===== config.mk =====
export PLATFORM = ihp-sg13g2
export DESIGN_NAME = pipeline_skid_reg
export DESIGN_NICKNAME = d
export VERILOG_FILES = /design/src/rtl/pipeline_skid_reg.sv
export SDC_FILE = /design/constraint.sdc
export NUM_CORES = 1
export LEC_CHECK = 0
export BUFFER_PORTS_ARGS = -buffer_cell sg13g2_buf_2
export CAP_MARGIN = 20
export CORE_UTILIZATION = 44
export CTS_CLUSTER_SIZE = 7
export DETAILED_ROUTE_END_ITERATION = 6
export PLACE_DENSITY = 0.69
export SLEW_MARGIN = 5
export SYNTH_ARGS = -nofsm -noshare
export SYNTH_HDL_FRONTEND = slang
export SYNTH_SLANG_ARGS = --single-unit

===== constraint.sdc =====
create_clock -name clk -period 13.52 [get_ports clk]
set_input_delay 2.704 -clock clk [delete_from_list [all_inputs] [get_ports clk]]
set_output_delay 2.704 -clock clk [all_outputs]
set_load 0.01 [all_outputs]

===== src/rtl/pipeline_skid_reg.sv =====
// -----------------------------------------------------------------------------
// pipeline_skid_reg
//
// This is an elastic pipeline stage register with two entries, main and skid.
// It carries a packed payload between two pipeline stages, for example
// instr/PC/PC+4 between fetch and decode.
//
// in_ready comes straight from a flop: it is the inverse of the skid-valid bit.
// As a result, no combinational path runs from out_ready to in_ready, and none
// runs from in_valid to out_valid. A flush kills both entries on the next
// edge. Two saturating counters record stall cycles and effective flushes.
//
// Handshake: a beat moves on a channel on any rising edge where valid and
// ready are both 1. The sender holds valid and data until that edge. The
// sender must not make valid depend on ready.
//
// Ports
//   clk        in   rising-edge clock
//   rst        in   asynchronous active-high reset
//   flush      in   synchronous kill of all held entries
//   in_valid   in   upstream presents in_data
//   in_ready   out  stage can accept this cycle (registered)
//   in_data    in   upstream payload, WIDTH bits
//   out_valid  out  out_data holds a valid entry
//   out_ready  in   downstream accepts this cycle
//   out_data   out  main-entry payload, 0 when out_valid = 0
//   stall_cnt  out  saturating count of out_valid && !out_ready && !flush
//   flush_cnt  out  saturating count of flush cycles with a valid main entry
//   clr_cnt    in   synchronous clear of both counters (beats increment)
//   dbg_state  out  occupancy state {skid_valid, main_valid} for observation
// -----------------------------------------------------------------------------
module pipeline_skid_reg #(
    parameter int WIDTH     = 96,
    parameter int CNT_WIDTH = 16
) (
    input  logic                 clk,
    input  logic                 rst,
    input  logic                 flush,
    input  logic                 in_valid,
    output logic                 in_ready,
    input  logic [WIDTH-1:0]     in_data,
    output logic                 out_valid,
    input  logic                 out_ready,
    output logic [WIDTH-1:0]     out_data,
    output logic [CNT_WIDTH-1:0] stall_cnt,
    output logic [CNT_WIDTH-1:0] flush_cnt,
    input  logic                 clr_cnt,
    output logic [1:0]           dbg_state
);

    // The encoding is {skid_valid, main_valid}, so each valid bit is simply
    // one bit of the state register. 2'b10 (skid without main) is illegal.
    typedef enum logic [1:0] {
        ST_EMPTY = 2'b00,
        ST_BUSY  = 2'b01,
        ST_FULL  = 2'b11
    } state_t;

    localparam logic [CNT_WIDTH-1:0] CNT_MAX = '1;

    state_t               r_state;
    logic [WIDTH-1:0]     r_main_data;
    logic [WIDTH-1:0]     r_skid_data;
    logic [CNT_WIDTH-1:0] r_stall_cnt;
    logic [CNT_WIDTH-1:0] r_flush_cnt;

    logic w_main_valid;
    logic w_skid_valid;
    logic w_accept;
    logic w_xfer;
    logic w_stall;
    logic w_flush_hit;

    assign w_main_valid = r_state[0];
    assign w_skid_valid = r_state[1];

    assign w_accept    = in_valid && !w_skid_valid;
    assign w_xfer      = w_main_valid && out_ready;
    assign w_stall     = w_main_valid && !out_ready && !flush;
    assign w_flush_hit = flush && w_main_valid;

    // ---------------------------------------------------------------------
    // Occupancy FSM and data registers
    // ---------------------------------------------------------------------
    always_ff @(posedge clk or posedge rst) begin
        if (rst) begin
            r_state     <= ST_EMPTY;
            r_main_data <= '0;
            r_skid_data <= '0;
        end else if (flush) begin
            // A transfer in this cycle has already been sampled downstream.
            // An accept in this cycle belongs to the wrong path, so it is
            // dropped.
            r_state     <= ST_EMPTY;
            r_main_data <= '0;
            r_skid_data <= '0;
        end else begin
            case (r_state)
                ST_EMPTY: begin
                    if (w_accept) begin
                        r_main_data <= in_data;
                        r_state     <= ST_BUSY;
                    end
                end
                ST_BUSY: begin
                    if (w_accept && w_xfer) begin
                        r_main_data <= in_data;
                    end else if (w_accept) begin
                        // Downstream stalled while upstream still had a beat.
                        // Park that beat in skid, which drops in_ready.
                        r_skid_data <= in_data;
                        r_state     <= ST_FULL;
                    end else if (w_xfer) begin
                        r_state     <= ST_EMPTY;
                    end
                end
                ST_FULL: begin
                    if (w_xfer) begin
                        r_main_data <= r_skid_data;
                        r_skid_data <= '0;
                        r_state     <= ST_BUSY;
                    end
                end
                default: begin
                    r_state     <= ST_EMPTY;
                    r_main_data <= '0;
                    r_skid_data <= '0;
                end
            endcase
        end
    end

    // ---------------------------------------------------------------------
    // Saturating performance counters; clear beats increment
    // ---------------------------------------------------------------------
    always_ff @(posedge clk or posedge rst) begin
        if (rst) begin
            r_stall_cnt <= '0;
            r_flush_cnt <= '0;
        end else if (clr_cnt) begin
            r_stall_cnt <= '0;
            r_flush_cnt <= '0;
        end else begin
            if (w_stall && (r_stall_cnt != CNT_MAX)) begin
                r_stall_cnt <= r_stall_cnt + 1'b1;
            end
            if (w_flush_hit && (r_flush_cnt != CNT_MAX)) begin
                r_flush_cnt <= r_flush_cnt + 1'b1;
            end
        end
    end

    // ---------------------------------------------------------------------
    // Outputs: every one is a flop or a flop gated by a flop
    // ---------------------------------------------------------------------
    assign in_ready  = !w_skid_valid;
    assign out_valid = w_main_valid;
    assign out_data  = w_main_valid ? r_main_data : '0;
    assign stall_cnt = r_stall_cnt;
    assign flush_cnt = r_flush_cnt;
    assign dbg_state = r_state;

    // The skid entry can never hold data while the main entry is empty.
    a_no_orphan_skid: assert property (@(posedge clk) disable iff (rst)
        !(w_skid_valid && !w_main_valid));

endmodule


==> summary.md, run 1 <==
| Metric | Value |
|---|---|
| Status | complete, no violations |
| Routability cong. | 0.538 |
| WHS | 0.309 ns |
| Root Buffer | buf_8 |
| Hold Path Depth | 1 |
| Setup bufs post-CTS | 0 |
| Num CTS Buffers | 42 |
| Pre-CTS setup slack | 8.82 ns |
| DR WL Metal3 | 20100 um |
| Dpl hpwl | 34800 um |
| Peak VDD IR | 1.05 mV |
| Final Hold Viols | 0 |
| Worst setup EP type | output pin |
| Grt ovf | 0 |
| Total Wirelength | 44200 um |
| Mapped Area | 0.0215 mm^2 |
| R2r startpoint | dbg_state[0] |
| Core area | 0.0483 mm^2 |
| Worst Setup Start Kind | register |
| Area Growth Syn to Fin | 20.4% |
| Number of antenna violations at the first check in global routing | 0 |
| Final setup margin | 9.16 ns |
| Height of the die | 256 um |
| Type of the tightest min-delay check | reg2reg |
| Final Skew | 0.00557 ns |
| Actual slew at the worst max-slew pin | 0.459 ns |
| Htree depth | 3 |
| CTS Buffer Depth | 3 |
| # port buffers | 233 |
| MaxCap Viol Count | 0 |
| Post-Syn Area per Cell | 18.2 um^2 |
| Worst reg-to-reg setup slack | 11.39 ns |
| Seq/Total Area, Yosys | 0.516 |
| Vias per cell | 6.15 |
| Hold_sp | r_main_data[2] |
| Die X | 256 um |
| Yosys warnings | 1 |
| Share of cells above drive strength 1 | 0.193 |
| Largest net degree at the start of global routing | 9 |
| WL/cell | 29.2 um |
| Final Setup Violations | 0 |
| NumNets Final | 1611 |
| Drt first-iter violations | 488 |
| Fmax | 0.230 GHz |
| Worst-path clk slew | 0.03 ns |
| Worst Path Arrival | 1.65 ns |
| P per Cell Area | 69.6 mW/mm^2 |
| Clock sinks | 226 |
| Post-DRT Antenna Nets | 0 |
| Lkg Pwr | 1580 nW |
| CTS resizes | 0 |
| GR Util Metal3 | 0.143 |
| Tap cell count | 0 |
| Metal4 WL | 671 um |
| Fin crit period | 4.36 ns |
| Max-slew violations | 0 |
| WS Path Type | reg2out |
| Metal2 GRT Util | 0.215 |
| Tcrit/Tclk final | 0.322 |
| Yosys reg bits | 226 |
| WHS Endpoint | r_main_data[2] |
| Pwr Total | 0.00180 W |
| Antenna cell count | 0 |
| GRT Total Usage | 0.0880 |
| Commonest non-fill, non-tap cells in the layout | 233 x buf_2, 226 x dfrbpq_1, 198 x mux2_1 |
| Relative max-transition margin | 0.817 |
| DR vias | 9323 |
| Most common cell after layout, fill and taps aside | buf_2 |
| Num rows | 58 |
| Reg2reg end | r_skid_data[25] |
| GR peak layer | Metal2 |
| Max-fanout violation count | 0 |
| R2R cell count | 7 |
| Initial core utilization | 0.444 |
| Vias in the first global route | 10100 |
| Final TNS setup | 0 ns |
| Synthesized net count | 1278 |
| Metal4 global-route usage | 0.000663 |
| # IOs | 234 |
| Die ar. | 0.0654 mm^2 |
| Metal2 WL | 23500 um |
| 1st-pass router iterations | 4 |
| Gate Count Post-Synth | 1176 |
| Worst-path maximum fanout | 8 |
| CTS tree | built |
| RSZ-0062 raised after global routing | no |
| Remaining DRCs | 0 |
| Distinct cell type count after synthesis | 29 |
| CTS Hold Buffers Added | 0 |
| Clock latency on the worst-skew pair | 0.30 ns |
| WP data required | 10.82 ns |
| First-pass GRT wire length | 68900 um |
critical path, stage by stage (launching register included):
cell	delay (ns)
dfrbpq_1	0.21
buf_1	0.15
buf_1	0.19
buf_1	0.18
buf_1	0.20
buf_1	0.19
and2_1	0.14
buf_2	0.09
cell families (layout without fill, tap and decap cells):
kind of cell           count (synthesis)  in the layout  synth area share
flip-flops                           226            226             0.516
multiplexers                         198            198             0.167
AND/OR/NAND/NOR                      501            501             0.210
AO/OA/AOI/OAI                        128            128            0.0571
buffers and inverters                123            462            0.0499
cells in the mapped netlist (all sizes together):
cell    number  area, um^2
dfrbpq     226       11100
mux2       198        3590
and2       197        1790
buf        108         989
a21oi      104         943
nand3       97         880
nand2       94         686
nor3        30         294
nor2        25         185
nor2b       18         163
nand4       16         174
inv         15        81.6
nor4        10         152
a21o         9         114
a22oi        9        97.6
and4         6        87.1
a221oi       3        43.5
o21ai        3        27.2
and3         2        25.4
nand2b       2        18.1
or2          2        18.1
or3          2        25.4
area by class of cell:
class,count,area (um^2)
sequential,226,11100
clock buffer,50,2070
fill,2640,22500
multi-input combinational,827,9320
timing repair buffer,397,3300
inverter,15,81.6
where the power goes:
part	internal, W	switching (W)
clock	0.000487	0.000220
combinational	0.0000616	0.0000618
sequential	0.000953	0.0000137
total	0.00150	0.000295
layer usage:
metal,vias up,part of all wire
Metal1,4884,-
Metal2,4322,0.53
Metal3,117,0.45
Metal4,0,0.015
Metal5,-,0
through the flow:
step,util,cells,area (um^2)
finish,0.535,1515,25800
global route,0.535,1515,25800
CTS,0.535,1515,25800
detailed placement,0.492,1465,23800
global placement,0.492,1465,23800
floorplan,-,1176,21500
state kept, by name, indices dropped and copies added, names as in the netlist:
signal,count
flush_cnt,16
stall_cnt,16
r_skid_data,96
dbg_state,2
r_main_data,96
how the worst max path moves through the flow:
stage | start | end | slack, ns | cells after the start
after floorplan | rst | dbg_state[0] | 6.78 | 1
after global placement | out_ready | r_skid_data[86] | 8.86 | 8
after detailed placement | out_ready | r_skid_data[4] | 8.82 | 8
after CTS | dbg_state[0] | out_data[4] | 9.11 | 7
after global routing | dbg_state[0] | out_data[95] | 8.99 | 7
final | dbg_state[0] | out_data[4] | 9.16 | 7
Note: power is estimated with default switching activity, not from simulation.
==> run 2, diff against run 1 <==
--- a/config.mk
+++ b/config.mk
@@ -5,12 +5,13 @@
 export SDC_FILE = /design/constraint.sdc
 export NUM_CORES = 1
 export LEC_CHECK = 0
+export ABC_AREA = 1
 export BUFFER_PORTS_ARGS = -buffer_cell sg13g2_buf_2
 export CAP_MARGIN = 20
 export CORE_UTILIZATION = 44
 export CTS_CLUSTER_SIZE = 7
 export DETAILED_ROUTE_END_ITERATION = 6
-export PLACE_DENSITY = 0.69
+export PLACE_DENSITY = 0.7
 export SLEW_MARGIN = 5
 export SYNTH_ARGS = -nofsm -noshare
 export SYNTH_HDL_FRONTEND = slang
==> constraint.sdc (replaced) <==
create_clock -name clk -period 4.1 [get_ports clk]
set_input_delay 0.82 -clock clk [delete_from_list [all_inputs] [get_ports clk]]
set_output_delay 0.82 -clock clk [all_outputs]
set_load 0.01 [all_outputs]
==> run 2 against run 1 <==
Net effect: register-to-register slack lost 9.6 ns; clock power grew to 3.3 times the previous value; synthesized cell count rose by 20%; first-iteration DRC count is 34% higher; count of clock-buffer cells in the layout is the same; die area is 2.0% lower; worst hold slack got worse by 0.016 ns; global-route usage up 0.22 points; highest routed layer unchanged.
==> summary.md, run 2 <==
| Metric | Value |
|---|---|
| Status | complete, no violations |
| Final Setup Violations | 0 (unchanged) |
| CTS Hold Buffers Added | 0 (unchanged) |
| First-pass GRT wire length | 69900 um (+1.4%) |
| Pre-CTS setup slack | 1.43 ns (-7.39 ns) |
| Total Wirelength | 44900 um (+1.6%) |
| Clock sinks | 226 (unchanged) |
| Core area | 0.0470 mm^2 (-2.8%) |
| Height of the die | 253 um (-1.0%) |
| Commonest cells post-synth | 318 x inv_1, 226 x dfrbpq_1, 198 x o21ai_1, 140 x nand2_1, 129 x nand3_1 |
| # port buffers | 233 (unchanged) |
| Max-slew violations | 0 (unchanged) |
| Htree depth | 3 (unchanged) |
| Seq/Total Area, Yosys | 0.529 (+0.0126) |
| DR vias | 10500 (+12%) |
| Final Skew | 0.0101 ns (+0.00458 ns) |
| Actual slew at the worst max-slew pin | 0.348 ns (-0.111 ns) |
| Worst-path maximum fanout | 8 (unchanged) |
| Area leader, netlist | dfrbpq_1 |
| Biggest regs | r_main_data x96, r_skid_data x96 |
| Synth area leaders | dfrbpq_1 53%, o21ai_1 8.6%, inv_1 8.3% |
| Distinct cell type count after synthesis | 25 (-14%) |
| Remaining DRCs | 0 (unchanged) |
| Commonest non-fill, non-tap cells in the layout | 317 x inv_1, 235 x buf_2, 226 x dfrbpq_1 |
| Vias in the first global route | 10500 (+4.2%) |
| Final TNS setup | 0 ns (unchanged) |
| Lkg Pwr | 1480 nW (-6.2%) |
| Critical path capture point | out_data[44] |
| # IOs | 234 (unchanged) |
| Final std cells w/o fill | 1774 (+17%) |
| Fin area | 0.0256 mm^2 (-0.83%) |
| Max-fanout violation count | 0 (unchanged) |
| NumNets Final | 1870 (+16%) |
| R2r startpoint | flush_cnt[1] |
| Routability cong. | 0.527 (-2.0%) |
| P per Cell Area | 294 mW/mm^2 (+320%) |
| Fmax | 0.417 GHz |
| Final setup margin | 1.70 ns (-7.46 ns) |
| RSZ-0062 raised after global routing | no |
| FILL cells | 2625 (-0.57%) |
| Synth Flop Type | dfrbpq_1 |
| Synthesized net count | 1519 (+19%) |
| Root Buffer | buf_8 |
| Number of antenna violations at the first check in global routing | 0 (unchanged) |
| Yosys warnings | 1 (unchanged) |
| Relative max-transition margin | 0.861 (+0.0442) |
| MaxCap Viol Count | 0 (unchanged) |
| Setup bufs post-CTS | 0 (unchanged) |
| Tap cell count | 0 (unchanged) |
| Worst reg-to-reg setup slack | 1.77 ns (-9.62 ns) |
| Reg2reg end | flush_cnt[11] |
| Worst setup path start | dbg_state[0] |
| Share of cells above drive strength 1 | 0.167 (-0.0259) |
| Fin crit period | 2.40 ns |
| Num rows | 57 (-1.7%) |
| Die ar. | 0.0641 mm^2 (-2.0%) |
| Peak VDD IR | 4.72 mV (+350%) |
| Top-area cell type share of the netlist area | 0.529 (+0.0126) |
| Area Growth Syn to Fin | 22.3% |
| Clock latency on the worst-skew pair | 0.30 ns (about the same) |
| CTS resizes | 0 (unchanged) |
| R2R cell count | 11 (+4) |
| Worst-path clk slew | 0.02 ns (about the same) |
| Num CTS Buffers | 42 (unchanged) |
| WS Path Type | reg2out |
| Pwr Total | 0.00753 W (+320%) |
| Mapped Area | 0.0209 mm^2 (-2.4%) |
| Antenna cell count | 0 (unchanged) |
| Vias per cell | 5.89 (-4.3%) |
| GRT Total Usage | 0.0903 (+0.00223) |
| Tcrit/Tclk final | 0.585 |
| Count leader, synth | inv_1 |
| Worst Setup Start Kind | register |
| Dpl hpwl | 35200 um (+1.1%) |
| WL/cell | 25.3 um (-13%) |
| Largest net degree at the start of global routing | 9 (unchanged) |
| WP data required | 3.28 ns (-7.54 ns) |
| 1st-pass router iterations | 4 (unchanged) |
| Grt ovf | 0 (unchanged) |
| Post-DRT Antenna Nets | 0 (unchanged) |
| Worst setup EP type | output pin |
| Post-Place Cells | 1724 (+18%) |
| Initial core utilization | 0.446 (+0.00195) |
| CTS tree | built |
| Gate Count Post-Synth | 1417 (+20%) |
| Placed inst area | 0.0236 mm^2 (-0.90%) |
| Most common cell after layout, fill and taps aside | inv_1 |
| Die X | 253 um (-1.0%) |
| CTS Buffer Depth | 3 (unchanged) |
| Final Hold Viols | 0 (unchanged) |
| Post-Syn Area per Cell | 14.8 um^2 (-19%) |
| Worst Path Arrival | 1.58 ns (-0.07 ns) |
| Drt first-iter violations | 653 (+34%) |
| Yosys reg bits | 226 (unchanged) |
| Type of the tightest min-delay check | reg2reg |
## run 2: how the worst min path moves through the flow
stage / slack (ns) / from / cells past startpoint / end
after floorplan: 0.28 / r_skid_data[0] / 2 / r_skid_data[0]
after global placement: 0.29 / r_skid_data[37] / 2 / r_skid_data[37]
after detailed placement: 0.29 / flush_cnt[15] / 2 / flush_cnt[15]
after CTS: 0.29 / stall_cnt[15] / 2 / stall_cnt[15]
after global routing: 0.31 / r_main_data[66] / 2 / r_main_data[66]
final: 0.29 / flush_cnt[15] / 2 / flush_cnt[15]
## run 2: kinds of logic after synthesis
kind of cell | synth area share
buffers and inverters | 0.124
flip-flops | 0.529
AO/OA/AOI/OAI | 0.142
XOR/XNOR | 0.00693
AND/OR/NAND/NOR | 0.198
## run 2: cell type report
class | instances | area (um^2) | area share
timing repair buffer | 420 | 3470 | 0.136
inverter | 318 | 1730 | 0.0676
sequential | 226 | 11100 | 0.432
clock buffer | 50 | 2070 | 0.0808
multi-input combinational | 760 | 7280 | 0.284
## run 2: per-stage QoR
step / util / hold slack [ns]
after floorplan: - / 0.277
after global placement: 0.502 / 0.287
after detailed placement: 0.502 / 0.287
after CTS: 0.546 / 0.294
after global routing: 0.546 / 0.305
final: 0.546 / 0.293
## run 2: where the power goes
group / switching (W) / internal, W
clock: 0.000717 / 0.00161
combinational: 0.000879 / 0.000497
sequential: 0.000165 / 0.00366
total: 0.00176 / 0.00576
## run 2: critical path, stage by stage, from the launching register on
cell and delay [ns]:
dfrbpq_1 0.22, buf_1 0.20, buf_1 0.18, buf_1 0.16
buf_1 0.17, buf_1 0.16, nand2_1 0.08, inv_1 0.04
buf_2 0.08
## run 2: metal layers
layer,track usage,routed length (um),vias up
Metal4,0.00398,1440,0
Metal2,0.224,23900,4723
Metal3,0.142,19600,236
Metal5,0,0,-
Metal1,-,-,5493
